### config.mk
export PLATFORM = asap7
export DESIGN_NAME = mpf_vtp_svc_mmio_rsp_merge_flat
export DESIGN_NICKNAME = d
export VERILOG_FILES = /design/src/rtl/mpf_vtp_svc_mmio_rsp_merge_if.sv /design/src/rtl/mpf_vtp_svc_mmio_rsp_merge.sv /design/src/flat_wrapper.sv
export SDC_FILE = /design/constraint.sdc
export NUM_CORES = 1
export LEC_CHECK = 0
export ABC_AREA = 1
export BUFFER_PORTS_ARGS = -buffer_cell BUFx2_ASAP7_75t_R
export CORE_MARGIN = 1.5
export CORE_UTILIZATION = 55
export CORNER = TC
export DETAILED_ROUTE_END_ITERATION = 8
export PLACE_DENSITY = 0.75
export SYNTH_ARGS = -nofsm -noshare
export SYNTH_HDL_FRONTEND = slang
export SYNTH_SLANG_ARGS = --single-unit
export TNS_END_PERCENT = 5
### constraint.sdc
# times in ps, capacitances in fF
create_clock -name clk -period 870 [get_ports clk]
set_input_delay 174 -clock clk [delete_from_list [all_inputs] [get_ports clk]]
set_output_delay 174 -clock clk [all_outputs]
set_load 2 [all_outputs]
### src/rtl/mpf_vtp_svc_mmio_rsp_merge_if.sv
// Host-bound MMIO read response merge bus: VTP FIFO head, AFU strobe, host stream.
// Latency: none (signal bundle only).
// Backpressure: host_rsp_ready toward the merge; afu_rsp_almost_full toward the AFU.
interface mpf_vtp_svc_mmio_rsp_merge_if #(
  parameter int TID_W = 9
);
  logic             vtp_rsp_valid;
  logic [TID_W-1:0] vtp_rsp_tid;
  logic [63:0]      vtp_rsp_data;
  logic             vtp_rsp_deq;

  logic             afu_rsp_valid;
  logic [TID_W-1:0] afu_rsp_tid;
  logic [63:0]      afu_rsp_data;
  logic             afu_rsp_almost_full;

  logic             host_rsp_valid;
  logic [TID_W-1:0] host_rsp_tid;
  logic [63:0]      host_rsp_data;
  logic             host_rsp_ready;

  // Merge block side
  modport slave (
    input  vtp_rsp_valid, vtp_rsp_tid, vtp_rsp_data,
    output vtp_rsp_deq,
    input  afu_rsp_valid, afu_rsp_tid, afu_rsp_data,
    output afu_rsp_almost_full,
    output host_rsp_valid, host_rsp_tid, host_rsp_data,
    input  host_rsp_ready
  );

  // Environment side (VTP wrapper, AFU, host sink)
  modport master (
    output vtp_rsp_valid, vtp_rsp_tid, vtp_rsp_data,
    input  vtp_rsp_deq,
    output afu_rsp_valid, afu_rsp_tid, afu_rsp_data,
    input  afu_rsp_almost_full,
    input  host_rsp_valid, host_rsp_tid, host_rsp_data,
    output host_rsp_ready
  );
endinterface

### src/rtl/mpf_vtp_svc_mmio_rsp_merge.sv
// Merges VTP CSR read responses and FIFO-buffered AFU MMIO read responses into one host stream, round-robin.
// Latency: VTP 1 cycle, AFU 2 cycles (FIFO stage + output slot); sustains 1 response per cycle.
// Backpressure: host_rsp_ready stalls the output slot; AFU input cannot stall, so almost_full/overflow guard it.
// Optional per-source grant counters: define MPF_VTP_MMIO_RSP_STATS_EN.
module mpf_vtp_svc_mmio_rsp_merge #(
  parameter int MMIO64_TID_WIDTH = 9,
  parameter int AFU_FIFO_DEPTH   = 16,
  parameter int AFU_ALMOST_FULL  = 4
) (
  input  logic                           clk,
  input  logic                           reset,
  mpf_vtp_svc_mmio_rsp_merge_if.slave    io,
  output logic                           afu_fifo_overflow,
  output logic [31:0]                    stat_vtp_cnt,
  output logic [31:0]                    stat_afu_cnt
);

  localparam int AW = $clog2(AFU_FIFO_DEPTH);
  typedef logic [AW:0] cnt_t;
  localparam cnt_t DEPTH_C = cnt_t'(AFU_FIFO_DEPTH);
  localparam cnt_t AF_C    = cnt_t'(AFU_ALMOST_FULL);

  logic [MMIO64_TID_WIDTH-1:0] fifo_tid  [AFU_FIFO_DEPTH];
  logic [63:0]                 fifo_data [AFU_FIFO_DEPTH];
  logic [AW-1:0]               wr_ptr, rd_ptr;
  cnt_t                        fifo_cnt, fifo_cnt_nxt;
  logic                        fifo_empty, fifo_full, fifo_enq, fifo_deq;
  logic                        afu_af_q, ovf_q;

  logic                        host_vld_q;
  logic [MMIO64_TID_WIDTH-1:0] host_tid_q;
  logic [63:0]                 host_data_q;

  // 1 = AFU won the last grant, so VTP wins the next tie
  logic                        rr_last_afu;
  logic                        slot_free, grant_vtp, grant_afu;

  // Arbitration and FIFO control; a dequeue in the same cycle makes room for a full-FIFO enqueue
  always_comb begin
    fifo_empty   = (fifo_cnt == '0);
    fifo_full    = (fifo_cnt == DEPTH_C);
    slot_free    = !host_vld_q || io.host_rsp_ready;
    grant_vtp    = slot_free && io.vtp_rsp_valid && (fifo_empty || rr_last_afu);
    grant_afu    = slot_free && !fifo_empty && (!io.vtp_rsp_valid || !rr_last_afu);
    fifo_deq     = grant_afu;
    fifo_enq     = io.afu_rsp_valid && (!fifo_full || fifo_deq);
    fifo_cnt_nxt = fifo_cnt + cnt_t'(fifo_enq) - cnt_t'(fifo_deq);
  end

  // AFU FIFO storage; contents are invalidated by the pointers on reset
  always_ff @(posedge clk) begin
    if (fifo_enq) begin
      fifo_tid[wr_ptr]  <= io.afu_rsp_tid;
      fifo_data[wr_ptr] <= io.afu_rsp_data;
    end
  end

  // AFU FIFO pointers, occupancy, almost-full and sticky overflow
  always_ff @(posedge clk) begin
    if (reset) begin
      wr_ptr   <= '0;
      rd_ptr   <= '0;
      fifo_cnt <= '0;
      afu_af_q <= 1'b0;
      ovf_q    <= 1'b0;
    end else begin
      if (fifo_enq) wr_ptr <= wr_ptr + AW'(1);
      if (fifo_deq) rd_ptr <= rd_ptr + AW'(1);
      fifo_cnt <= fifo_cnt_nxt;
      afu_af_q <= ((DEPTH_C - fifo_cnt_nxt) <= AF_C);
      if (io.afu_rsp_valid && !fifo_enq) ovf_q <= 1'b1;
    end
  end

  // Output slot load and round-robin pointer update
  always_ff @(posedge clk) begin
    if (reset) begin
      host_vld_q  <= 1'b0;
      host_tid_q  <= '0;
      host_data_q <= '0;
      rr_last_afu <= 1'b1;
    end else begin
      if (slot_free) host_vld_q <= grant_vtp || grant_afu;
      if (grant_vtp) begin
        host_tid_q  <= io.vtp_rsp_tid;
        host_data_q <= io.vtp_rsp_data;
        rr_last_afu <= 1'b0;
      end else if (grant_afu) begin
        host_tid_q  <= fifo_tid[rd_ptr];
        host_data_q <= fifo_data[rd_ptr];
        rr_last_afu <= 1'b1;
      end
    end
  end

  assign io.vtp_rsp_deq         = grant_vtp;
  assign io.afu_rsp_almost_full = afu_af_q;
  assign io.host_rsp_valid      = host_vld_q;
  assign io.host_rsp_tid        = host_tid_q;
  assign io.host_rsp_data       = host_data_q;
  assign afu_fifo_overflow      = ovf_q;

`ifdef MPF_VTP_MMIO_RSP_STATS_EN
  // Saturating per-source grant counters
  always_ff @(posedge clk) begin
    if (reset) begin
      stat_vtp_cnt <= '0;
      stat_afu_cnt <= '0;
    end else begin
      if (grant_vtp && (stat_vtp_cnt != 32'hFFFF_FFFF)) stat_vtp_cnt <= stat_vtp_cnt + 32'd1;
      if (grant_afu && (stat_afu_cnt != 32'hFFFF_FFFF)) stat_afu_cnt <= stat_afu_cnt + 32'd1;
    end
  end
`else
  assign stat_vtp_cnt = '0;
  assign stat_afu_cnt = '0;
`endif

endmodule

### src/flat_wrapper.sv
// flat-port wrapper written by rule: the top's interface ports become plain ports
module mpf_vtp_svc_mmio_rsp_merge_flat 
#(
  parameter int MMIO64_TID_WIDTH = 9,
  parameter int AFU_FIFO_DEPTH   = 16,
  parameter int AFU_ALMOST_FULL  = 4
)
  (clk, reset, afu_fifo_overflow, stat_vtp_cnt, stat_afu_cnt, io_vtp_rsp_valid, io_vtp_rsp_tid, io_vtp_rsp_data, io_vtp_rsp_deq, io_afu_rsp_valid, io_afu_rsp_tid, io_afu_rsp_data, io_afu_rsp_almost_full, io_host_rsp_valid, io_host_rsp_tid, io_host_rsp_data, io_host_rsp_ready);
  mpf_vtp_svc_mmio_rsp_merge_if #(.TID_W((9))) io_i ();
  input  logic clk;
  input  logic reset;
  output logic afu_fifo_overflow;
  output logic [31:0] stat_vtp_cnt;
  output logic [31:0] stat_afu_cnt;
  input wire logic [$bits(io_i.vtp_rsp_valid)-1:0] io_vtp_rsp_valid;
  input wire logic [$bits(io_i.vtp_rsp_tid)-1:0] io_vtp_rsp_tid;
  input wire logic [$bits(io_i.vtp_rsp_data)-1:0] io_vtp_rsp_data;
  output wire logic [$bits(io_i.vtp_rsp_deq)-1:0] io_vtp_rsp_deq;
  input wire logic [$bits(io_i.afu_rsp_valid)-1:0] io_afu_rsp_valid;
  input wire logic [$bits(io_i.afu_rsp_tid)-1:0] io_afu_rsp_tid;
  input wire logic [$bits(io_i.afu_rsp_data)-1:0] io_afu_rsp_data;
  output wire logic [$bits(io_i.afu_rsp_almost_full)-1:0] io_afu_rsp_almost_full;
  output wire logic [$bits(io_i.host_rsp_valid)-1:0] io_host_rsp_valid;
  output wire logic [$bits(io_i.host_rsp_tid)-1:0] io_host_rsp_tid;
  output wire logic [$bits(io_i.host_rsp_data)-1:0] io_host_rsp_data;
  input wire logic [$bits(io_i.host_rsp_ready)-1:0] io_host_rsp_ready;
  assign io_i.vtp_rsp_valid = io_vtp_rsp_valid;
  assign io_i.vtp_rsp_tid = io_vtp_rsp_tid;
  assign io_i.vtp_rsp_data = io_vtp_rsp_data;
  assign io_vtp_rsp_deq = io_i.vtp_rsp_deq;
  assign io_i.afu_rsp_valid = io_afu_rsp_valid;
  assign io_i.afu_rsp_tid = io_afu_rsp_tid;
  assign io_i.afu_rsp_data = io_afu_rsp_data;
  assign io_afu_rsp_almost_full = io_i.afu_rsp_almost_full;
  assign io_host_rsp_valid = io_i.host_rsp_valid;
  assign io_host_rsp_tid = io_i.host_rsp_tid;
  assign io_host_rsp_data = io_i.host_rsp_data;
  assign io_i.host_rsp_ready = io_host_rsp_ready;
  mpf_vtp_svc_mmio_rsp_merge #(.MMIO64_TID_WIDTH(MMIO64_TID_WIDTH), .AFU_FIFO_DEPTH(AFU_FIFO_DEPTH), .AFU_ALMOST_FULL(AFU_ALMOST_FULL)) u_core (.clk(clk), .reset(reset), .io(io_i), .afu_fifo_overflow(afu_fifo_overflow), .stat_vtp_cnt(stat_vtp_cnt), .stat_afu_cnt(stat_afu_cnt));
endmodule
==> summary.txt, run 1 <==
Setup path
  • Critical path data arrival time: 416 ps
  • Critical path peak fanout: 16
  • Beginning of the worst register-to-register path: u_core.fifo_cnt[0]
  • Number of buffers and inverters on the critical path: 2
  • Series of cell instances along the critical path: NAND2x2 > NOR2x2 > NAND2x1 > AOI21x1 > BUFx3 > BUFx2
  • Critical path startpoint category: flip-flop
  • Max stage delay on crit path: 77 ps
  • Slowest cell on the critical path: DFFHQNx1
  • Required time worst endpoint: 696 ps
  • Family with the most delay on the worst path: simple AND/OR/NAND/NOR gates
  • Reg-to-reg critical path endpoint: u_core.fifo_data[3][19]
  • Flop2flop setup slack: 325 ps
  • Source of the critical timing path: u_core.fifo_cnt[0]
  • Critical setup path kind: reg -> out
  • Cell depth of the worst flop-to-flop path: 8
  • Crit end category: primary output

Timing
  • Final critical-path required period: 590 ps
  • Fin. Hold Viols: 0
  • Measured slew at the worst slew-check pin: 278 ps
  • Max Clock Freq: 1690 MHz
  • Final Setup Violations: 0
  • Total negative setup slack: 0 ps
  • Share of the clock period used by the worst path: 0.679
  • Post-Route Skew: 12.1 ps
  • Slew margin rel.: 0.133
  • RSZ-0062 raised after global routing: false
  • Final count of pins violating max slew: 0
  • Post-route setup slack: 280 ps

Placement
  • Post-detailed-placement half-perimeter wirelength: 9840 um
  • Weighted congestion at the end of routability-driven global placement: 0.551
  • Number of I/O port buffers: 227
  • Post-Place Worst Slack: 232 ps

Final layout
  • Nets: 6250
  • Final core occ: 0.554
  • Area growth, synth to finish: 0.108%
  • Antenna diodes: 0
  • Fraction of final layout cells sized beyond drive strength 1: 0.276

Synthesis
  • Library cell with the largest summed area after synthesis: DFFHQNx1
  • Synthesis-stage register bit count: 1262
  • Number of synthesis warnings: 1
  • Number of unique standard cell types used by synthesis: 34
  • Post-synth design cell area: 850 um2
  • Mean post-synth cell area: 0.134 um2
  • Portion of synthesized cell area occupied by the leading cell type: 0.433
  • Top post-synthesis cells by area: DFFHQNx1, OA21x2, AO21x1
  • Portion of the post-synthesis area used by sequential elements: 0.433
  • Gate Count Post-Synth: 6330

Detailed routing
  • Number of search-and-repair iterations in the first detailed-routing pass: 5
  • Vias per cell: 8.49
  • DRT antenna net count: 0
  • Total Wirelength: 17800 um
  • Violation count after the first detailed-route iteration: 1111
  • Number of design rule violations left after detail routing: 0
  • Wire length per cell: 2.73 um
  • Via total after detailed routing: 55300

Floorplanning
  • Overall die area: 1790 um2
  • Placeable core region: 1540 um2
  • Die Span X: 42.3 um
  • Initial standard-cell utilization of the core: 0.553
  • Cell row count: 145
  • Die extent in y: 42.3 um
  • Top Ports: 292

Job
  • Max-capacitance violation count: 0

CTS
  • Deepest clock path buffer count: 3
  • Number of buffers added to fix hold violations after cts: 0
  • Clock transition at path regs: 20 ps
  • Sink count of the clock tree: 1262
  • Number of buffers inserted during clock tree synthesis: 69
  • Post-CTS sizing: 0
  • Setup Buffers After CTS: 0
  • CTS H-tree depth: 3
  • Clock Latency Late Sink: 108 ps
  • Root buf cell: BUFx8
  • Clock tree from TritonCTS: done

Power
  • Power density over the cells: 6260 nW/um2
  • Worst vdd ir: 2.70 mV
  • Design Power: 5.32 mW
  • Leak pwr: 844 nW

Worst hold path
  • Type of the worst min-delay path: reg -> reg
  • Capture endpoint of the worst hold path: u_core.fifo_data[11][9]
  • Start point of the worst hold path: u_core.fifo_data[11][9]
  • Number of cells on the worst hold path: 2

Global routing
  • Overall track demand over capacity in global routing: 0.115
  • Maximum number of pins on one net before global-route repair: 161
  • First-pass GRT wire length: 27100 um
  • Total gr overflow: 0
  • Via count of the first global-routing pass: 49000

Run status
  • Outcome: completed
==> per-stage QoR <==
stage | hold slack [ps] | area [um2] | std cells
5_1_grt | 65.9 | 851 | 6513
3_3_place_gp | 64.3 | 821 | 6389
3_5_place_dp | 64.3 | 821 | 6389
2_1_floorplan | 62.9 | 853 | 6393
6_report | 64.5 | 851 | 6513
4_1_cts | 64.8 | 850 | 6512
==> worst min-delay path, stage by stage, from the launching register on <==
cell and delay, ps:
DFFHQNx1 54, NAND2x1 10, OA21x2 16
==> registers in the layout, indices dropped and copies added (netlist names), named ones only <==
name                           flops
u_core.io.host_rsp_data           64
u_core.io.afu_rsp_almost_full      1
u_core.io.host_rsp_tid             9
u_core.wr_ptr                      4
u_core.io.host_rsp_valid           1
u_core.fifo_data                1024
u_core.rr_last_afu                 1
u_core.fifo_cnt                    5
u_core.rd_ptr                      4
u_core.afu_fifo_overflow           1
u_core.fifo_tid                  144
==> layout by cell type, fill, tap and decap left out, types with 4 or more instances in the layout <==
cell type,count
NAND2x2,12
AO221x1,12
NAND3x1,46
AOI21x1,85
DFFHQNx1,1258
BUFx8,9
BUFx4f,14
AND2x2,38
AND3x1,211
BUFx6f,45
BUFx10,16
BUFx3,23
NAND2x1,1185
BUFx2,238
AOI22x1,43
INVx8,5
NOR2x1,13
OAI21x1,108
DFFHQNx3,4
AO21x1,1273
BUFx16f,61
INVx1,127
INVx3,9
OA21x2,1206
AOI221x1,19
TIELOx1,64
==> cells by family after synthesis <==
group,count (synthesis),synth area share
buffers and inverters,801,0.0878
AO/OA/AOI/OAI,2750,0.317
flip-flops,1262,0.433
other,1,0.0000515
adder cells (fa/ha/maj),1,0.000240
XOR/XNOR,1,0.000189
AND/OR/NAND/NOR,1514,0.162
==> cell usage after synthesis (all sizes together) <==
master  instances
OR3             1
OR2             2
AOI22          43
NOR3            1
BUF           669
OA21         1206
NAND3          48
OAI21         108
NAND2        1197
AOI211          3
AOI221         19
TIELO           1
AND3          213
NOR2           14
AO21         1273
FA              1
DFFHQN       1262
AO221          12
AOI21          85
XOR2            1
INV           132
AND2           38
OA211           1
==> area by class of cell <==
| type | instances | area [um2] |
|---|---|---|
| Tap cell | 363 | 10.6 |
| Sequential cell | 1262 | 368 |
| Multi-Input combinational cell | 4266 | 407 |
| Inverter | 132 | 6.04 |
| Clock inverter | 17 | 2.77 |
| Fill cell | 7559 | 686 |
| Tie cell | 64 | 2.80 |
| Timing Repair Buffer | 303 | 27.1 |
| Clock buffer | 106 | 26.2 |
==> worst max-delay path by stage <==
stage	depth (start not counted)	to
floorplan	15	u_core.io.afu_rsp_almost_full
global placement	9	u_core.fifo_data[3][21]
detailed placement	9	u_core.fifo_data[3][14]
CTS	6	io_vtp_rsp_deq
global route	6	io_vtp_rsp_deq
finish	6	io_vtp_rsp_deq
==> layer usage <==
metal	part of all wire	GRT usage	wire, um	vias to the layer above
M1	-	-	-	20800
M7	0	0	0	-
M3	0.48	0.233	8480	3163
M6	0	0	0	0
M2	0.40	0.287	7080	31000
M4	0.098	0.0200	1730	288
M5	0.027	0.0209	474	0
==> power breakdown <==
group	total, mW	internal (mW)	switching, mW
Combinational	1.79	0.862	0.925
Clock	1.25	0.634	0.612
Sequential	2.29	2.13	0.155
Total	5.32	3.63	1.69
Note: power is estimated with default switching activity, not from simulation.
==> run 2: changes to the inputs <==
==> constraint.sdc (replaced) <==
# times in ps, capacitances in fF
create_clock -name clk -period 594 [get_ports clk]
set_input_delay 118.8 -clock clk [delete_from_list [all_inputs] [get_ports clk]]
set_output_delay 118.8 -clock clk [all_outputs]
set_load 2 [all_outputs]
==> summary.txt, run 2 (same netlist as run 1, synthesis figures left out) <==
Power
  • Leak pwr: 858 nW
  • Worst vdd ir: 5.17 mV
  • Power density over the cells: 9190 nW/um2
  • Design Power: 7.88 mW

Final layout
  • Final core occ: 0.558
  • Most common cell after layout, fill and taps aside: AO21x1
  • Commonest cells after routing, fill and taps aside: AO21x1, DFFHQNx1, OA21x2
  • Fraction of final layout cells sized beyond drive strength 1: 0.282
  • Non-Filler Cell Area, Final: 857 um2
  • Nets: 6295
  • Most flop-heavy register: u_core.fifo_data
  • Filler instances: 7537
  • Antenna diodes: 0
  • Area growth, synth to finish: 0.887%
  • Flip-flop count of the largest register, all copies and words added: 1024

Placement
  • Post-detailed-placement half-perimeter wirelength: 10500 um
  • Number of I/O port buffers: 227
  • Weighted congestion at the end of routability-driven global placement: 0.559
  • DP Area: 827 um2

Timing
  • Post-Route Skew: 13.8 ps
  • Total negative setup slack: 0 ps
  • Final critical-path required period: 490 ps
  • Slew margin rel.: -0.226
  • Share of the clock period used by the worst path: 0.825
  • RSZ-0062 raised after global routing: false
  • Max Clock Freq: 2040 MHz
  • Final count of pins violating max slew: 109
  • Fin. Hold Viols: 0
  • Measured slew at the worst slew-check pin: 392 ps
  • Final Setup Violations: 0
  • Final hold slack: 30.4 ps

Worst hold path
  • Type of the worst min-delay path: in -> reg

Setup path
  • Max stage delay on crit path: 78 ps
  • Series of cell instances along the critical path: NAND2x2 > NOR2x2 > NAND2x1 > AOI21x1 > BUFx2
  • Critical path data arrival time: 371 ps
  • Critical setup path kind: reg -> out
  • Required time worst endpoint: 475 ps
  • Crit end category: primary output
  • Number of buffers and inverters on the critical path: 1
  • Critical path startpoint category: flip-flop
  • Slowest cell on the critical path: DFFHQNx1
  • Critical path peak fanout: 6
  • Family with the most delay on the worst path: simple AND/OR/NAND/NOR gates

CTS
  • Clock tree from TritonCTS: done
  • Number of buffers added to fix hold violations after cts: 0
  • Post-CTS sizing: 0
  • Root buf cell: BUFx8
  • Setup Buffers After CTS: 0
  • Clock transition at path regs: 18 ps
  • Number of buffers inserted during clock tree synthesis: 69
  • Deepest clock path buffer count: 3
  • CTS H-tree depth: 3
  • Sink count of the clock tree: 1262
  • Clock Latency Late Sink: 110 ps

Floorplanning
  • Die Span X: 42.3 um
  • Top Ports: 292
  • Die extent in y: 42.3 um
  • Initial standard-cell utilization of the core: 0.553
  • Placeable core region: 1540 um2
  • Overall die area: 1790 um2
  • Cell row count: 145

Global routing
  • Via count of the first global-routing pass: 49400
  • Total gr overflow: 0
  • Overall track demand over capacity in global routing: 0.116
  • First-pass GRT wire length: 27200 um
  • Maximum number of pins on one net before global-route repair: 165

Detailed routing
  • M2 routed wirelength after detailed routing: 7220 um
  • Via total after detailed routing: 55400
  • Number of search-and-repair iterations in the first detailed-routing pass: 4
  • Total Wirelength: 17900 um
  • Vias per cell: 8.44
  • Number of design rule violations left after detail routing: 0
  • DRT antenna net count: 0
  • Routed length on M3: 8560 um
  • Wire length per cell: 2.72 um
  • Violation count after the first detailed-route iteration: 1112
  • Total M4 wirelength after detailed routing: 1650 um

Run status
  • Outcome: finished with violations
  • Failing checks: max-slew violations

Job
  • Max-capacitance violation count: 0
[run 2: cell types whose count changed in the layout (fill, tap and decap cells not counted), moves of 4 or more]
cell	change
BUFx4f	-5
BUFx10	+10
BUFx24	+4
BUFx2	-6
BUFx3	+38
INVx3	+6
[run 2: worst paths after layout]
kind / from / to / slack (ps) / depth (start not counted)
worst max-delay path: u_core.fifo_cnt[0] / io_vtp_rsp_deq / 104 / 5
worst min-delay path: io_vtp_rsp_data[2] / u_core.io.host_rsp_data[2] / 30 / 3
worst max register to register: u_core.fifo_cnt[0] / u_core.fifo_data[4][20] / 126 / 9
worst min register to register: u_core.fifo_data[3][6] / u_core.fifo_data[3][6] / 65 / 2
[run 2: tightest hold or removal path, stage by stage]
cell and delay, ps:
BUFx2 16, AOI22x1 11, AOI21x1 10
[run 2: stage by stage]
stage | cells | setup slack, ps
2_1_floorplan | 6393 | 119
3_3_place_gp | 6435 | 87.9
3_5_place_dp | 6435 | 87.7
4_1_cts | 6560 | 88.7
5_1_grt | 6560 | 83.8
6_report | 6560 | 104
[run 2: metal layers]
metal | vias up | track usage | share of wire
M1 | 20900 | - | -
M2 | 31100 | 0.290 | 0.40
M3 | 2999 | 0.234 | 0.48
M4 | 310 | 0.0179 | 0.092
M5 | 0 | 0.0216 | 0.024
M6 | 0 | 0 | 0
M7 | - | 0 | 0
[run 2: power breakdown]
part | internal (mW) | switching (mW) | total, mW
registers | 3.13 | 0.226 | 3.35
logic | 1.27 | 1.35 | 2.62
clock network | 1.00 | 0.906 | 1.91
total | 5.39 | 2.48 | 7.88
[run 2: layout make-up]
cell class / instances / area, um2 / share of cell area
flip-flops and latches: 1262 / 368 / 0.429
clock inverters: 21 / 2.83 / 0.00330
tie cells: 64 / 2.80 / 0.00327
well taps: 363 / 10.6 / 0.0123
multi-input cells: 4266 / 407 / 0.475
repair buffers: 348 / 32.0 / 0.0374
inverters: 132 / 6.04 / 0.00704
clock buffers: 104 / 27.8 / 0.0324
